The PDK used here is ASAP7 with modified .lib files: the timing, capacitance and power values were changed, while the .lef, .gds and wire RC files are unchanged. All results below are for the modified .lib, and differ from what the original PDK gives.

--- src/rtl/riscv_ctrl_pkg.sv ---
// Shared definitions for the multi-cycle RV32 control path: FSM states, opcodes,
// ALU op codes (also used by the ALU) and immediate format selects.
package riscv_ctrl_pkg;

  localparam int OPC_W = 7;
  localparam int AOP_W = 4;

  typedef enum logic [3:0] {
    S_FETCH,
    S_DECODE,
    S_MEM_ADR,
    S_MEM_READ,
    S_MEM_WB,
    S_MEM_WRITE,
    S_EXEC_R,
    S_EXEC_I,
    S_ALU_WB,
    S_BRANCH,
    S_JAL,
    S_JALR,
    S_JALR_LINK,
    S_LUI,
    S_ILLEGAL
  } state_t;

  localparam logic [OPC_W-1:0] OP_LOAD   = 7'b0000011;
  localparam logic [OPC_W-1:0] OP_STORE  = 7'b0100011;
  localparam logic [OPC_W-1:0] OP_R      = 7'b0110011;
  localparam logic [OPC_W-1:0] OP_IMM    = 7'b0010011;
  localparam logic [OPC_W-1:0] OP_BRANCH = 7'b1100011;
  localparam logic [OPC_W-1:0] OP_JAL    = 7'b1101111;
  localparam logic [OPC_W-1:0] OP_JALR   = 7'b1100111;
  localparam logic [OPC_W-1:0] OP_LUI    = 7'b0110111;

  localparam logic [AOP_W-1:0] ALU_ADD = 4'b0000;
  localparam logic [AOP_W-1:0] ALU_SUB = 4'b0001;
  localparam logic [AOP_W-1:0] ALU_AND = 4'b0010;
  localparam logic [AOP_W-1:0] ALU_OR  = 4'b0011;
  localparam logic [AOP_W-1:0] ALU_SLT = 4'b0101;
  localparam logic [AOP_W-1:0] ALU_SLL = 4'b0110;

  localparam logic [2:0] IMM_I = 3'b000;
  localparam logic [2:0] IMM_S = 3'b001;
  localparam logic [2:0] IMM_B = 3'b010;
  localparam logic [2:0] IMM_J = 3'b011;
  localparam logic [2:0] IMM_U = 3'b100;

  // Immediate format follows the instruction class; anything else defaults to I.
  function automatic logic [2:0] imm_src_of(input logic [OPC_W-1:0] opcode);
    case (opcode)
      OP_STORE:  return IMM_S;
      OP_BRANCH: return IMM_B;
      OP_JAL:    return IMM_J;
      OP_LUI:    return IMM_U;
      default:   return IMM_I;
    endcase
  endfunction

endpackage

--- src/rtl/alu_op_decoder.sv ---
// Maps funct3/funct7_5 of R-type and I-type ALU instructions to an ALU op code
// and reports whether the funct combination is supported.
module alu_op_decoder
  import riscv_ctrl_pkg::*;
(
  input  logic [2:0]       funct3,
  input  logic             funct7_5,
  input  logic             is_rtype,
  input  logic             is_itype,
  output logic [AOP_W-1:0] alu_op,
  output logic             funct_legal
);

  // instr[30] only selects SUB for R-type; for I-type it is part of the immediate.
  always_comb begin
    alu_op      = ALU_ADD;
    funct_legal = 1'b1;
    if (is_rtype || is_itype) begin
      case (funct3)
        3'b000: alu_op = (is_rtype && funct7_5) ? ALU_SUB : ALU_ADD;
        3'b111: alu_op = ALU_AND;
        3'b110: alu_op = ALU_OR;
        3'b010: alu_op = ALU_SLT;
        3'b001: begin
          alu_op = ALU_SLL;
          if (is_rtype && funct7_5) funct_legal = 1'b0;
        end
        default: funct_legal = 1'b0;
      endcase
    end
  end

endmodule

--- src/rtl/multicycle_controller.sv ---
// Main control FSM of the multi-cycle RV32 datapath: sequences each instruction
// and drives datapath strobes, operand selects and the ALU op code.
module multicycle_controller
  import riscv_ctrl_pkg::*;
(
  input  logic             clk,
  input  logic             rst_n,
  input  logic [OPC_W-1:0] opcode,
  input  logic [2:0]       funct3,
  input  logic             funct7_5,
  input  logic             zero,
  output logic             pc_write,
  output logic             adr_src,
  output logic             mem_write,
  output logic             ir_write,
  output logic             reg_write,
  output logic [1:0]       result_src,
  output logic [1:0]       alu_src_a,
  output logic [1:0]       alu_src_b,
  output logic [AOP_W-1:0] alu_op,
  output logic [2:0]       imm_src,
  output logic             illegal,
  output logic             instr_done
);

  state_t           state_q, state_d;
  logic [AOP_W-1:0] dec_alu_op;
  logic             funct_legal;

  alu_op_decoder u_alu_op_decoder (
    .funct3      (funct3),
    .funct7_5    (funct7_5),
    .is_rtype    (opcode == OP_R),
    .is_itype    (opcode == OP_IMM),
    .alu_op      (dec_alu_op),
    .funct_legal (funct_legal)
  );

  always_ff @(posedge clk or negedge rst_n) begin
    if (!rst_n) state_q <= S_FETCH;
    else        state_q <= state_d;
  end

  always_comb begin
    state_d = S_FETCH;
    case (state_q)
      S_FETCH:  state_d = S_DECODE;
      S_DECODE: begin
        case (opcode)
          OP_LOAD, OP_STORE: state_d = (funct3 == 3'b010) ? S_MEM_ADR : S_ILLEGAL;
          OP_R:      state_d = funct_legal ? S_EXEC_R : S_ILLEGAL;
          OP_IMM:    state_d = funct_legal ? S_EXEC_I : S_ILLEGAL;
          OP_BRANCH: state_d = (funct3[2:1] == 2'b00) ? S_BRANCH : S_ILLEGAL;
          OP_JAL:    state_d = S_JAL;
          OP_JALR:   state_d = S_JALR;
          OP_LUI:    state_d = S_LUI;
          default:   state_d = S_ILLEGAL;
        endcase
      end
      S_MEM_ADR:  state_d = (opcode == OP_STORE) ? S_MEM_WRITE : S_MEM_READ;
      S_MEM_READ: state_d = S_MEM_WB;
      S_EXEC_R,
      S_EXEC_I,
      S_JAL:      state_d = S_ALU_WB;
      S_JALR:     state_d = S_JALR_LINK;
      default:    state_d = S_FETCH;
    endcase
  end

  // Outputs are held at zero while reset is asserted, even though state is FETCH.
  always_comb begin
    pc_write   = 1'b0;
    adr_src    = 1'b0;
    mem_write  = 1'b0;
    ir_write   = 1'b0;
    reg_write  = 1'b0;
    result_src = 2'b00;
    alu_src_a  = 2'b00;
    alu_src_b  = 2'b00;
    alu_op     = ALU_ADD;
    illegal    = 1'b0;
    instr_done = 1'b0;
    imm_src    = imm_src_of(opcode);
    if (rst_n) begin
      case (state_q)
        S_FETCH: begin
          ir_write = 1'b1; alu_src_b = 2'b10; result_src = 2'b10; pc_write = 1'b1;
        end
        S_DECODE:    begin alu_src_a = 2'b01; alu_src_b = 2'b01; end
        S_MEM_ADR:   begin alu_src_a = 2'b10; alu_src_b = 2'b01; end
        S_MEM_READ:  adr_src = 1'b1;
        S_MEM_WB:    begin result_src = 2'b01; reg_write = 1'b1; instr_done = 1'b1; end
        S_MEM_WRITE: begin adr_src = 1'b1; mem_write = 1'b1; instr_done = 1'b1; end
        S_EXEC_R:    begin alu_src_a = 2'b10; alu_op = dec_alu_op; end
        S_EXEC_I:    begin alu_src_a = 2'b10; alu_src_b = 2'b01; alu_op = dec_alu_op; end
        S_ALU_WB:    begin reg_write = 1'b1; instr_done = 1'b1; end
        S_BRANCH: begin
          alu_src_a  = 2'b10;
          alu_op     = ALU_SUB;
          pc_write   = funct3[0] ? ~zero : zero;
          instr_done = 1'b1;
        end
        S_JAL:       begin alu_src_a = 2'b01; alu_src_b = 2'b10; pc_write = 1'b1; end
        S_JALR: begin
          alu_src_a = 2'b10; alu_src_b = 2'b01; result_src = 2'b10; pc_write = 1'b1;
        end
        S_JALR_LINK: begin
          alu_src_a = 2'b01; alu_src_b = 2'b10; result_src = 2'b10;
          reg_write = 1'b1; instr_done = 1'b1;
        end
        S_LUI:       begin result_src = 2'b11; reg_write = 1'b1; instr_done = 1'b1; end
        S_ILLEGAL:   begin illegal = 1'b1; instr_done = 1'b1; end
        default: ;
      endcase
    end
  end

endmodule

--- config.mk ---
export PLATFORM = asap7
export DESIGN_NAME = multicycle_controller
export DESIGN_NICKNAME = d
export VERILOG_FILES = /design/src/rtl/riscv_ctrl_pkg.sv /design/src/rtl/alu_op_decoder.sv /design/src/rtl/multicycle_controller.sv
export SDC_FILE = /design/constraint.sdc
export NUM_CORES = 1
export LEC_CHECK = 0
export BUFFER_PORTS_ARGS = -buffer_cell BUFx3_ASAP7_75t_R
export CAP_MARGIN = 10
export CORE_MARGIN = 2.5
export CORE_UTILIZATION = 30
export CORNER = WC
export CTS_CLUSTER_DIAMETER = 10
export DETAILED_ROUTE_END_ITERATION = 8
export GPL_TIMING_DRIVEN = 0
export HOLD_SLACK_MARGIN = 6.0
export PLACE_DENSITY = 0.62
export SYNTH_ARGS = -nofsm -noshare
export SYNTH_HDL_FRONTEND = slang
export SYNTH_SLANG_ARGS = --single-unit
export WC_NLDM_LIB_FILES = /design/modified/asap7sc7p5t_AO_RVT_SS_nldm_211120.lib /design/modified/asap7sc7p5t_INVBUF_RVT_SS_nldm_220122.lib /design/modified/asap7sc7p5t_OA_RVT_SS_nldm_211120.lib /design/modified/asap7sc7p5t_SIMPLE_RVT_SS_nldm_211120.lib /design/modified/asap7sc7p5t_SEQ_RVT_SS_nldm_220123.lib
--- constraint.sdc ---
# times in ps, capacitances in fF
create_clock -name clk -period 320 [get_ports clk]
set_input_delay 64 -clock clk [delete_from_list [all_inputs] [get_ports clk]]
set_output_delay 64 -clock clk [all_outputs]
set_load 5 [all_outputs]
--- asap7_excerpts/config.mk ---
# From asap7/config.mk (excerpt)
# The design's config.mk overrides what is set with ?=.
export DONT_USE_CELLS          = *x1p*_ASAP7* *xp*_ASAP7*
export DONT_USE_CELLS          += SDF* ICG*
export IO_PLACER_H             ?= M4
export IO_PLACER_V             ?= M5
export PLACE_DENSITY ?= 0.60
export MIN_ROUTING_LAYER       ?= M2
export MIN_CLK_ROUTING_LAYER   ?= M4
export MAX_ROUTING_LAYER       ?= M7
--- asap7_excerpts/tech.lef ---
# From asap7/lef/asap7_tech_1x_201209.lef (excerpt)
LAYER M1
  TYPE ROUTING ;
  DIRECTION VERTICAL ;
  PITCH 0.036 ;
  WIDTH 0.018 ;
END M1
LAYER M2
  TYPE ROUTING ;
  DIRECTION HORIZONTAL ;
  WIDTH 0.018 ;
  PITCH 0.045 0.036 ;
END M2
LAYER M3
  TYPE ROUTING ;
  DIRECTION VERTICAL ;
  PITCH 0.036 ;
  WIDTH 0.018 ;
END M3
LAYER M4
  TYPE ROUTING ;
  DIRECTION HORIZONTAL ;
  PITCH 0.048 ;
  WIDTH 0.024 ;
END M4
LAYER M5
  TYPE ROUTING ;
  DIRECTION VERTICAL ;
  PITCH 0.048 ;
  WIDTH 0.024 ;
END M5
LAYER M6
  TYPE ROUTING ;
  DIRECTION HORIZONTAL ;
  PITCH 0.064 ;
  WIDTH 0.032 ;
END M6
LAYER M7
  TYPE ROUTING ;
  DIRECTION VERTICAL ;
  PITCH 0.064 ;
  WIDTH 0.032 ;
  TYPE ROUTING ;
  DIRECTION VERTICAL ;
END M7
# From asap7/lef/asap7sc7p5t_28_R_1x_220121a.lef (excerpt)
SITE asap7sc7p5t
  CLASS CORE ;
  SIZE 0.054 BY 0.270 ;
END asap7sc7p5t
--- asap7_excerpts/setRC.tcl ---
# From asap7/setRC.tcl (excerpt)
# kohm/um and fF/um, for estimates until the routed wires are extracted.
set_layer_rc -layer M2 -resistance 4.62311E-02 -capacitance 1.84542E-01
set_layer_rc -layer M3 -resistance 3.63251E-02 -capacitance 1.53955E-01
set_layer_rc -layer M4 -resistance 2.03083E-02 -capacitance 1.89434E-01
set_layer_rc -layer M5 -resistance 1.93005E-02 -capacitance 1.71593E-01
set_layer_rc -layer M6 -resistance 1.18619E-02 -capacitance 1.76146E-01
set_layer_rc -layer M7 -resistance 1.25311E-02 -capacitance 1.47030E-01
set_wire_rc -signal -resistance 3.23151E-02 -capacitance 1.73323E-01
set_wire_rc -clock -resistance 5.13971E-02 -capacitance 1.44549E-01
--- asap7_excerpts/modified/cells.lib ---
/* Modified .lib (not the original ASAP7 values) */
/* Excerpt of the modified library that the flow read. It holds, for a selection of cell families,
   the type with the most instances after synthesis. It also covers part of the worst setup path
   after synthesis. Some of that path's arcs have their delay table, with only the index points near
   the path's slews and loads. Further tables are examples, with their first few index points only.
   All files have the units and conditions of the first. Other cells, attributes and tables are
   omitted. */
/* /design/modified/asap7sc7p5t_AO_RVT_SS_nldm_211120.lib (modified) */
library (asap7sc7p5t_AO_RVT_SS_nldm_211120) {
  delay_model : table_lookup;
  capacitive_load_unit (1,ff);
  leakage_power_unit : "1pW";
  time_unit : "1ps";
  voltage_unit : "1V";
  nom_voltage : 0.63;
  lu_table_template (delay_template_7x7_x1) {
    variable_1 : input_net_transition;
    variable_2 : total_output_net_capacitance;
  }
  power_lut_template (power_template_7x7_x1) {
    variable_1 : input_transition_time;
    variable_2 : total_output_net_capacitance;
  }
  cell (AO21x1_ASAP7_75t_R) {
    area : 0.08748;
    leakage_power () {
      value : 1420.06;
    }
    pin (Y) {
      direction : output;
      function : "(A1 * A2) + (B)";
      timing () {
        related_pin : "A2";
        timing_sense : positive_unate;
        timing_type : combinational;
        cell_rise (delay_template_7x7_x1) {
          index_1 ("10, 20, 40");
          index_2 ("0.72, 1.44, 2.88");
          values ( \
            "21.2778, 25.5571, 33.4446", \
            "23.9641, 28.2344, 36.1363", \
            "28.5365, 32.8463, 40.739" \
          );
        }
      }
      internal_power () {
        related_pin : "B";
        when : "(!A1 * !A2)";
        rise_power (power_template_7x7_x1) {
          index_1 ("5, 10");
          index_2 ("0.72, 1.44");
          values ( \
            "0.118071, 0.121945", \
            "0.114651, 0.118674" \
          );
        }
      }
    }
    pin (A1) {
      direction : input;
      capacitance : 0.44762;
    }
    pin (A2) {
      direction : input;
      capacitance : 0.459579;
    }
    pin (B) {
      direction : input;
      capacitance : 0.460353;
    }
  }
}
/* /design/modified/asap7sc7p5t_INVBUF_RVT_SS_nldm_220122.lib (modified) */
library (asap7sc7p5t_INVBUF_RVT_SS_nldm_211120) {
  lu_table_template (delay_template_7x7_x1) {
    variable_1 : input_net_transition;
    variable_2 : total_output_net_capacitance;
  }
  cell (BUFx2_ASAP7_75t_R) {
    area : 0.0729;
    leakage_power () {
      value : 2923.15;
    }
    pin (Y) {
      direction : output;
      function : "A";
    }
    pin (A) {
      direction : input;
      capacitance : 0.410265;
    }
  }
  cell (BUFx6f_ASAP7_75t_R) {
    area : 0.1458;
    pin (Y) {
      direction : output;
      function : "A";
      timing () {
        related_pin : "A";
        timing_sense : positive_unate;
        timing_type : combinational;
        cell_rise (delay_template_7x7_x1) {
          index_1 ("20, 40");
          index_2 ("2.88, 5.76, 11.52");
          values ( \
            "23.4813, 26.8619, 32.8591", \
            "29.4114, 32.7704, 38.8541" \
          );
        }
      }
    }
    pin (A) {
      direction : input;
      capacitance : 0.906584;
    }
  }
  cell (INVx1_ASAP7_75t_R) {
    area : 0.04374;
    leakage_power () {
      value : 770.802;
    }
    pin (Y) {
      direction : output;
      function : "!A";
      timing () {
        related_pin : "A";
        timing_sense : negative_unate;
        timing_type : combinational;
        cell_rise (delay_template_7x7_x1) {
          index_1 ("5, 10");
          index_2 ("0.72, 1.44, 2.88");
          values ( \
            "5.86226, 8.62775, 14.0884", \
            "6.90625, 9.69081, 15.1577" \
          );
        }
      }
    }
    pin (A) {
      direction : input;
      capacitance : 0.578766;
    }
  }
}
/* /design/modified/asap7sc7p5t_OA_RVT_SS_nldm_211120.lib (modified) */
library (asap7sc7p5t_OA_RVT_SS_nldm_211120) {
  lu_table_template (delay_template_7x7_x1) {
    variable_1 : input_net_transition;
    variable_2 : total_output_net_capacitance;
  }
  cell (OA21x2_ASAP7_75t_R) {
    area : 0.10206;
    leakage_power () {
      value : 1871.76;
    }
    pin (Y) {
      direction : output;
      function : "(A1 * B) + (A2 * B)";
      timing () {
        related_pin : "A2";
        timing_sense : positive_unate;
        timing_type : combinational;
        cell_rise (delay_template_7x7_x1) {
          index_1 ("10, 20");
          index_2 ("2.88, 5.76");
          values ( \
            "22.535, 28.7092", \
            "24.5038, 30.6666" \
          );
        }
      }
    }
    pin (A1) {
      direction : input;
      capacitance : 0.451444;
    }
    pin (A2) {
      direction : input;
      capacitance : 0.477773;
    }
    pin (B) {
      direction : input;
      capacitance : 0.467815;
    }
  }
}
/* /design/modified/asap7sc7p5t_SIMPLE_RVT_SS_nldm_211120.lib (modified) */
library (asap7sc7p5t_SIMPLE_RVT_SS_nldm_211120) {
  lu_table_template (delay_template_7x7_x1) {
    variable_1 : input_net_transition;
    variable_2 : total_output_net_capacitance;
  }
  power_lut_template (power_template_7x7_x1) {
    variable_1 : input_transition_time;
    variable_2 : total_output_net_capacitance;
  }
  cell (AND3x1_ASAP7_75t_R) {
    area : 0.08748;
    leakage_power () {
      value : 1402.25;
    }
    pin (Y) {
      direction : output;
      function : "(A * B * C)";
      timing () {
        related_pin : "B";
        timing_sense : positive_unate;
        timing_type : combinational;
        cell_rise (delay_template_7x7_x1) {
          index_1 ("5, 10, 20, 40");
          index_2 ("0.72, 1.44, 2.88");
          values ( \
            "27.2621, 32.0468, 40.3554", \
            "28.2969, 33.0728, 41.3717", \
            "30.2627, 35.0212, 43.3277", \
            "34.0842, 38.8168, 47.1101" \
          );
        }
      }
      internal_power () {
        related_pin : "C";
        rise_power (power_template_7x7_x1) {
          index_1 ("5, 10");
          index_2 ("0.72, 1.44, 2.88");
          values ( \
            "0.0993483, 0.10304, 0.106836", \
            "0.0969774, 0.100587, 0.104379" \
          );
        }
      }
    }
    pin (A) {
      direction : input;
      capacitance : 0.471854;
    }
    pin (B) {
      direction : input;
      capacitance : 0.439574;
    }
    pin (C) {
      direction : input;
      capacitance : 0.438895;
    }
  }
  cell (AND4x1_ASAP7_75t_R) {
    area : 0.10206;
    pin (Y) {
      direction : output;
      function : "(A * B * C * D)";
      timing () {
        related_pin : "C";
        timing_sense : positive_unate;
        timing_type : combinational;
        cell_rise (delay_template_7x7_x1) {
          index_1 ("5, 10, 20");
          index_2 ("0.72, 1.44, 2.88");
          values ( \
            "34.5809, 39.8491, 48.764", \
            "35.5372, 40.8309, 49.7364", \
            "37.2143, 42.4972, 51.3914" \
          );
        }
      }
      timing () {
        related_pin : "D";
        timing_sense : positive_unate;
        timing_type : combinational;
        cell_rise (delay_template_7x7_x1) {
          index_1 ("5, 10, 20");
          index_2 ("0.72, 1.44, 2.88");
          values ( \
            "35.147, 40.4246, 49.3393", \
            "36.0658, 41.3319, 50.2493", \
            "37.6068, 42.8867, 51.7837" \
          );
        }
      }
    }
    pin (A) {
      direction : input;
      capacitance : 0.475632;
    }
    pin (B) {
      direction : input;
      capacitance : 0.439409;
    }
    pin (C) {
      direction : input;
      capacitance : 0.436286;
    }
    pin (D) {
      direction : input;
      capacitance : 0.452774;
    }
  }
  cell (NAND2x1_ASAP7_75t_R) {
    area : 0.08748;
    leakage_power () {
      value : 724.129;
    }
    pin (Y) {
      direction : output;
      function : "(!A) + (!B)";
      timing () {
        related_pin : "A";
        timing_sense : negative_unate;
        timing_type : combinational;
        cell_rise (delay_template_7x7_x1) {
          index_1 ("5, 10, 20");
          index_2 ("0.72, 1.44, 2.88");
          values ( \
            "10.7183, 14.1169, 20.771", \
            "11.8956, 15.3234, 22.0051", \
            "14.4288, 17.8358, 24.5176" \
          );
        }
      }
    }
    pin (A) {
      direction : input;
      capacitance : 0.878654;
    }
    pin (B) {
      direction : input;
      capacitance : 0.878222;
    }
  }
  cell (NOR2x1_ASAP7_75t_R) {
    area : 0.08748;
    leakage_power () {
      value : 1785.34;
    }
    pin (Y) {
      direction : output;
      function : "(!A * !B)";
      timing () {
        related_pin : "A";
        timing_sense : negative_unate;
        timing_type : combinational;
        cell_rise (delay_template_7x7_x1) {
          index_1 ("5, 10, 20");
          index_2 ("0.72, 1.44, 2.88");
          values ( \
            "10.0402, 13.3883, 20.0113", \
            "11.2153, 14.5882, 21.2385", \
            "13.2496, 16.6477, 23.3384" \
          );
        }
      }
    }
    pin (A) {
      direction : input;
      capacitance : 0.761566;
    }
    pin (B) {
      direction : input;
      capacitance : 0.77408;
    }
  }
  cell (OR3x1_ASAP7_75t_R) {
    area : 0.08748;
    leakage_power () {
      value : 841.218;
    }
    pin (Y) {
      direction : output;
      function : "(A) + (B) + (C)";
      timing () {
        related_pin : "A";
        timing_sense : positive_unate;
        timing_type : combinational;
        cell_rise (delay_template_7x7_x1) {
          index_1 ("5, 10, 20");
          index_2 ("0.72, 1.44, 2.88");
          values ( \
            "20.2133, 25.3341, 35.1465", \
            "22.0458, 27.1917, 37.0504", \
            "25.7002, 30.8189, 40.5655" \
          );
        }
      }
    }
    pin (A) {
      direction : input;
      capacitance : 0.472294;
    }
    pin (B) {
      direction : input;
      capacitance : 0.439377;
    }
    pin (C) {
      direction : input;
      capacitance : 0.439825;
    }
  }
  cell (TIEHIx1_ASAP7_75t_R) {
    area : 0.04374;
    leakage_power () {
      value : 1.01567;
    }
    pin (H) {
      direction : output;
      function : "1";
    }
  }
  cell (XOR2x2_ASAP7_75t_R) {
    area : 0.16038;
    leakage_power () {
      value : 3291.53;
    }
    pin (Y) {
      direction : output;
      function : "(A * !B) + (!A * B)";
      timing () {
        related_pin : "A";
        timing_sense : positive_unate;
        timing_type : combinational;
        when : "!B";
        cell_rise (delay_template_7x7_x1) {
          index_1 ("5, 10");
          index_2 ("1.44, 2.88, 5.76");
          values ( \
            "26.8892, 31.8592, 40.4226", \
            "28.0748, 33.0342, 41.5915" \
          );
        }
      }
    }
    pin (A) {
      direction : input;
      capacitance : 0.711694;
    }
    pin (B) {
      direction : input;
      capacitance : 0.756971;
    }
  }
}
/* /design/modified/asap7sc7p5t_SEQ_RVT_SS_nldm_220123.lib (modified) */
library (asap7sc7p5t_SEQ_RVT_SS_nldm_220123) {
  lu_table_template (delay_template_7x7) {
    variable_1 : input_net_transition;
    variable_2 : total_output_net_capacitance;
  }
  power_lut_template (passive_power_template_7x1) {
    variable_1 : input_transition_time;
  }
  cell (DFFASRHQNx1_ASAP7_75t_R) {
    area : 0.37908;
    leakage_power () {
      value : 3043.34;
    }
    pin (QN) {
      direction : output;
      function : "IQN";
      timing () {
        related_pin : "CLK";
        timing_sense : non_unate;
        timing_type : rising_edge;
        cell_rise (delay_template_7x7) {
          index_1 ("5, 10");
          index_2 ("0.72, 1.44");
          values ( \
            "55.8042, 61.821", \
            "57.1673, 63.195" \
          );
        }
      }
    }
    pin (CLK) {
      direction : input;
      capacitance : 0.386244;
      internal_power () {
        when : "(!D * !RESETN * !SETN * !QN)";
        rise_power (passive_power_template_7x1) {
          index_1 ("5, 10, 20");
          values ( \
            "0.23774, 0.23598, 0.233191" \
          );
        }
      }
    }
    pin (D) {
      direction : input;
      capacitance : 0.469752;
    }
    pin (RESETN) {
      direction : input;
      capacitance : 0.626582;
    }
    pin (SETN) {
      direction : input;
      capacitance : 0.913505;
    }
    ff (IQN,IQNN) {
      clear : "!SETN";
      clocked_on : "CLK";
      next_state : "!D";
      preset : "!RESETN";
    }
  }
}
The following results are with the modified .lib, not the original.
## Use of the excerpt's cells after synthesis

Cells by type:

| cell type | number | area (µm²) |
|---|---|---|
| AND3x1 | 19 | 1.662 |
| INVx1 | 14 | 0.612 |
| AO21x1 | 13 | 1.137 |
| OA21x2 | 9 | 0.919 |
| BUFx2 | 8 | 0.583 |
| NAND2x1 | 7 | 0.612 |
| DFFASRHQNx1 | 4 | 1.516 |
| XOR2x2 | 3 | 0.481 |
| AND4x1 | 3 | 0.306 |
| NOR2x1 | 3 | 0.262 |
| OR3x1 | 3 | 0.262 |
| BUFx6f | 2 | 0.292 |
| TIEHIx1 | 1 | 0.044 |
| types not in the excerpt (13) | 37 | 3.893 |
| total | 126 | 12.583 |

## Slew, load and delay along the worst setup path after synthesis

Ideal clock, no wire load.

- Kind: input to output
- Input arrival: 64.0 ps

Arc by arc:

| cell type | timing arc | edges | input slew (ps) | fanout | output load (fF) | arc delay (ps) |
|---|---|---|---|---|---|---|
| INVx1 | A to Y | fall to rise | 0.0 | 2 | 0.87 | 5.4 |
| AND4x1 | C to Y | rise to rise | 9.3 | 1 | 0.91 | 36.8 |
| BUFx6f | A to Y | rise to rise | 20.8 | 9 | 4.15 | 25.2 |
| AND4x1 | D to Y | rise to rise | 14.7 | 2 | 1.23 | 40.5 |
| AO21x1 | A2 to Y | rise to rise | 24.4 | 1 | 0.44 | 23.3 |
| AND3x1 | B to Y | rise to rise | 11.3 | 1 | 0.48 | 26.9 |
| OA21x2 | A2 to Y | rise to rise | 13.7 | 1 | 5.00 | 27.8 |

- Arrival time: 249.9 ps
- Data required time: 256.0 ps
- Setup slack: 6.1 ps

The following results are with the modified .lib, not the original.
==> out/results.ini <==
[outcome]
status=finished, violations left
violations=setup timing

[routing]
via_count=1254
drc=0
ant_nets=0
wl_m4_um=53
wl_m3_um=153
wirelength_um=357
dr.pass1.iters=2
route.layer.m2.wl_um=136
drtIter0Drc=31
viasPerCell=5.67
wl_per_cell_um=1.62

[setup_path]
timing.rr.end=state_q[0]
reg2regPathDepth=5
crit_fanout=7
cp.required_ps=256
r2r_slack_ps=69
critPathCaptureType=primary output
rr_startpoint=state_q[2]
worstSetupStartpointType=flop
crit_path_cell_trace=INVx2 > AND2x4 > AND4x2 > AND3x1 > OA21x2 > BUFx6f
max_stage_delay_ps=80
worstSetupPathType=reg -> out
slowest_stage=DFFASRHQNx1
arrival_ps=284

[clock_tree]
clkTransAtPathRegs_ps=12
cts_tree=built
numCtsBuffers=3
cts_buffer_depth=2
ctsRootBufferMaster=BUFx2
cts_sinks=4
clock_latency_ps=43
htreeDepth=1

[logic_synthesis]
ys_ff_latch=4
ys_seq_area_share_pct=12.1
syn_avg_cell_area_um2=0.0999
synth_cells=126
syn_area_um2=12.6
synth_cell_types=26
yosys_warnings=1

[grt]
grt_pass1_wl_um=576
grt_max_degree=11
grt.overflow.total=0
track_usage_pct=3.30
grt_pass1_vias=1224

[layout]
largest_register=state_q
layout_common_cells=BUFx3, AND3x1, BUFx6f
largest_register_ffs=4
layout.nets=191
diodes=0
syn_to_final_growth_pct=55.3
reg_top3=state_q x4
drive_above_1_share_pct=54.3
layout_commonest_cell=BUFx3

[placement]
port_buffers=32
dp_slack_ps=-45.1
dp_hpwl_um=297
place.gp.congestion=0.460

[sta]
finalCriticalPeriod_ps=348
period_share_pct=109
slew_headroom_pct=83.0
setup_slack_ps=-28.1
worst_slew_pin_slew_ps=54.3
skew_ps=1.49
fmax_mhz=2870
final-setup-viol-count=12
rsz0062_at_grt=yes
final_hold_viol_count=0
drv_slew=0
hold_slack_ps=21.3

[power]
switching_share_pct=32.4
pwr-share-clk_pct=5.9
power_density_nw_per_um2=13300
leakage_nw=392
pwr-share-comb_pct=84.6
p_int_uw=176
pwr-share-seq_pct=9.5
power.switching_uw=84.5
max-vdd-ir-drop_v=0.00363
fin_total_pwr_uw=261

[floorplan]
rows=23
die_x_um=11.5
dieArea_um2=132
start_util_pct=31.5
die_h_um=11.5
ios=34
core_um2=39.9

[flow_run]
drv_cap=0

[min_path]
hold_path.class=in -> async

==> cells in the mapped netlist <==
cell type	instances	area share (%)
OA21x2	9	7.3
OAI21x1	3	2.8
AO32x1	2	1.9
AOI21x1	1	0.93
OA211x2	2	1.9
OR4x1	1	0.81
OAI22x1	1	1.2
AO221x1	2	2.3
AO22x1	3	3.1
TIEHIx1	1	0.35
TIELOx1	1	0.35
AND5x1	1	0.93
NAND2x1	7	4.9
DFFASRHQNx1	4	12
NOR2x1	3	2.1
AND4x1	3	2.4
BUFx6f	2	2.3
XOR2x2	3	3.8
BUFx2	8	4.6
AO21x1	13	9.0
AND4x2	4	3.7
AND3x1	19	13
AND2x2	14	9.7
INVx1	14	4.9
OR2x2	2	1.4
OR3x1	3	2.1
==> worst max-delay path, delay by kind of cell, from the launching register on <==
kind	cells	cell delay [ps]
AOI/OAI and AO/OA	1	19
DFF	1	80
and+or+nand+nor	3	98
buffers and inverters	2	43
==> cells by family after synthesis <==
kind of cell | after synthesis | share of synthesized area, %
other cells | 2 | 0.695
xor+xnor | 3 | 3.82
flops | 4 | 12.1
compound gates | 36 | 30.4
buf+inv | 24 | 11.8
simple gates | 57 | 41.3
==> layout make-up <==
cell class              count  area (µm²)
flip-flops and latches      4        1.52
repair buffers             44        4.90
fillers                   230        20.4
inverters                  14       0.700
plain buffers               9       0.977
tie cells                   5       0.219
clock buffers               3       0.219
multi-input cells          96        9.67
well taps                  46        1.34
==> through the flow <==
stage	cells	utilization (%)	instance area [µm²]	TNS [ps]
6_report	221	49.0	19.5	-195
3_5_place_dp	207	42.2	16.9	-79.9
3_3_place_gp	207	42.2	16.9	-79.3
2_1_floorplan	129	-	12.7	0
5_1_grt	221	49.0	19.5	-327
4_1_cts	217	46.7	18.6	-200
==> metal layers <==
layer	up-vias	GRT usage [%]	share of wire (%)
M3	71	5.84	43
M5	0	1.28	3.6
M4	9	2.51	15
M2	638	6.58	38
M1	536	-	-
M7	-	0	0
M6	0	0	0
==> worst max path at each step <==
stage	from	endpoint	cells past startpoint
finish	state_q[1]	alu_op[0]	6
detailed placement	opcode[2]	alu_op[0]	9
global placement	opcode[2]	alu_op[0]	9
CTS	state_q[1]	alu_op[0]	6
floorplan	opcode[3]	alu_op[0]	7
global route	state_q[1]	result_src[1]	6
==> timing repair <==
action / 4_1_cts / 5_1_grt
endpoints found under the setup margin: 14 / 15
gates cloned: 0 / 0
setup buffers: 8 / 4
hold buffers: 0 / 0
pin swaps: 5 / 7
gates resized for setup: 25 / 16
==> power groups by stage <==
stage / clock network, mW / registers (mW) / logic [mW]
floorplan: 0 / 0.0235 / 0.140
global placement: 0 / 0.0241 / 0.179
detailed placement: 0 / 0.0242 / 0.180
CTS: 0.0155 / 0.0247 / 0.215
global route: 0.0163 / 0.0254 / 0.228
finish: 0.0153 / 0.0249 / 0.220
Power figures use the tool's default switching activity.
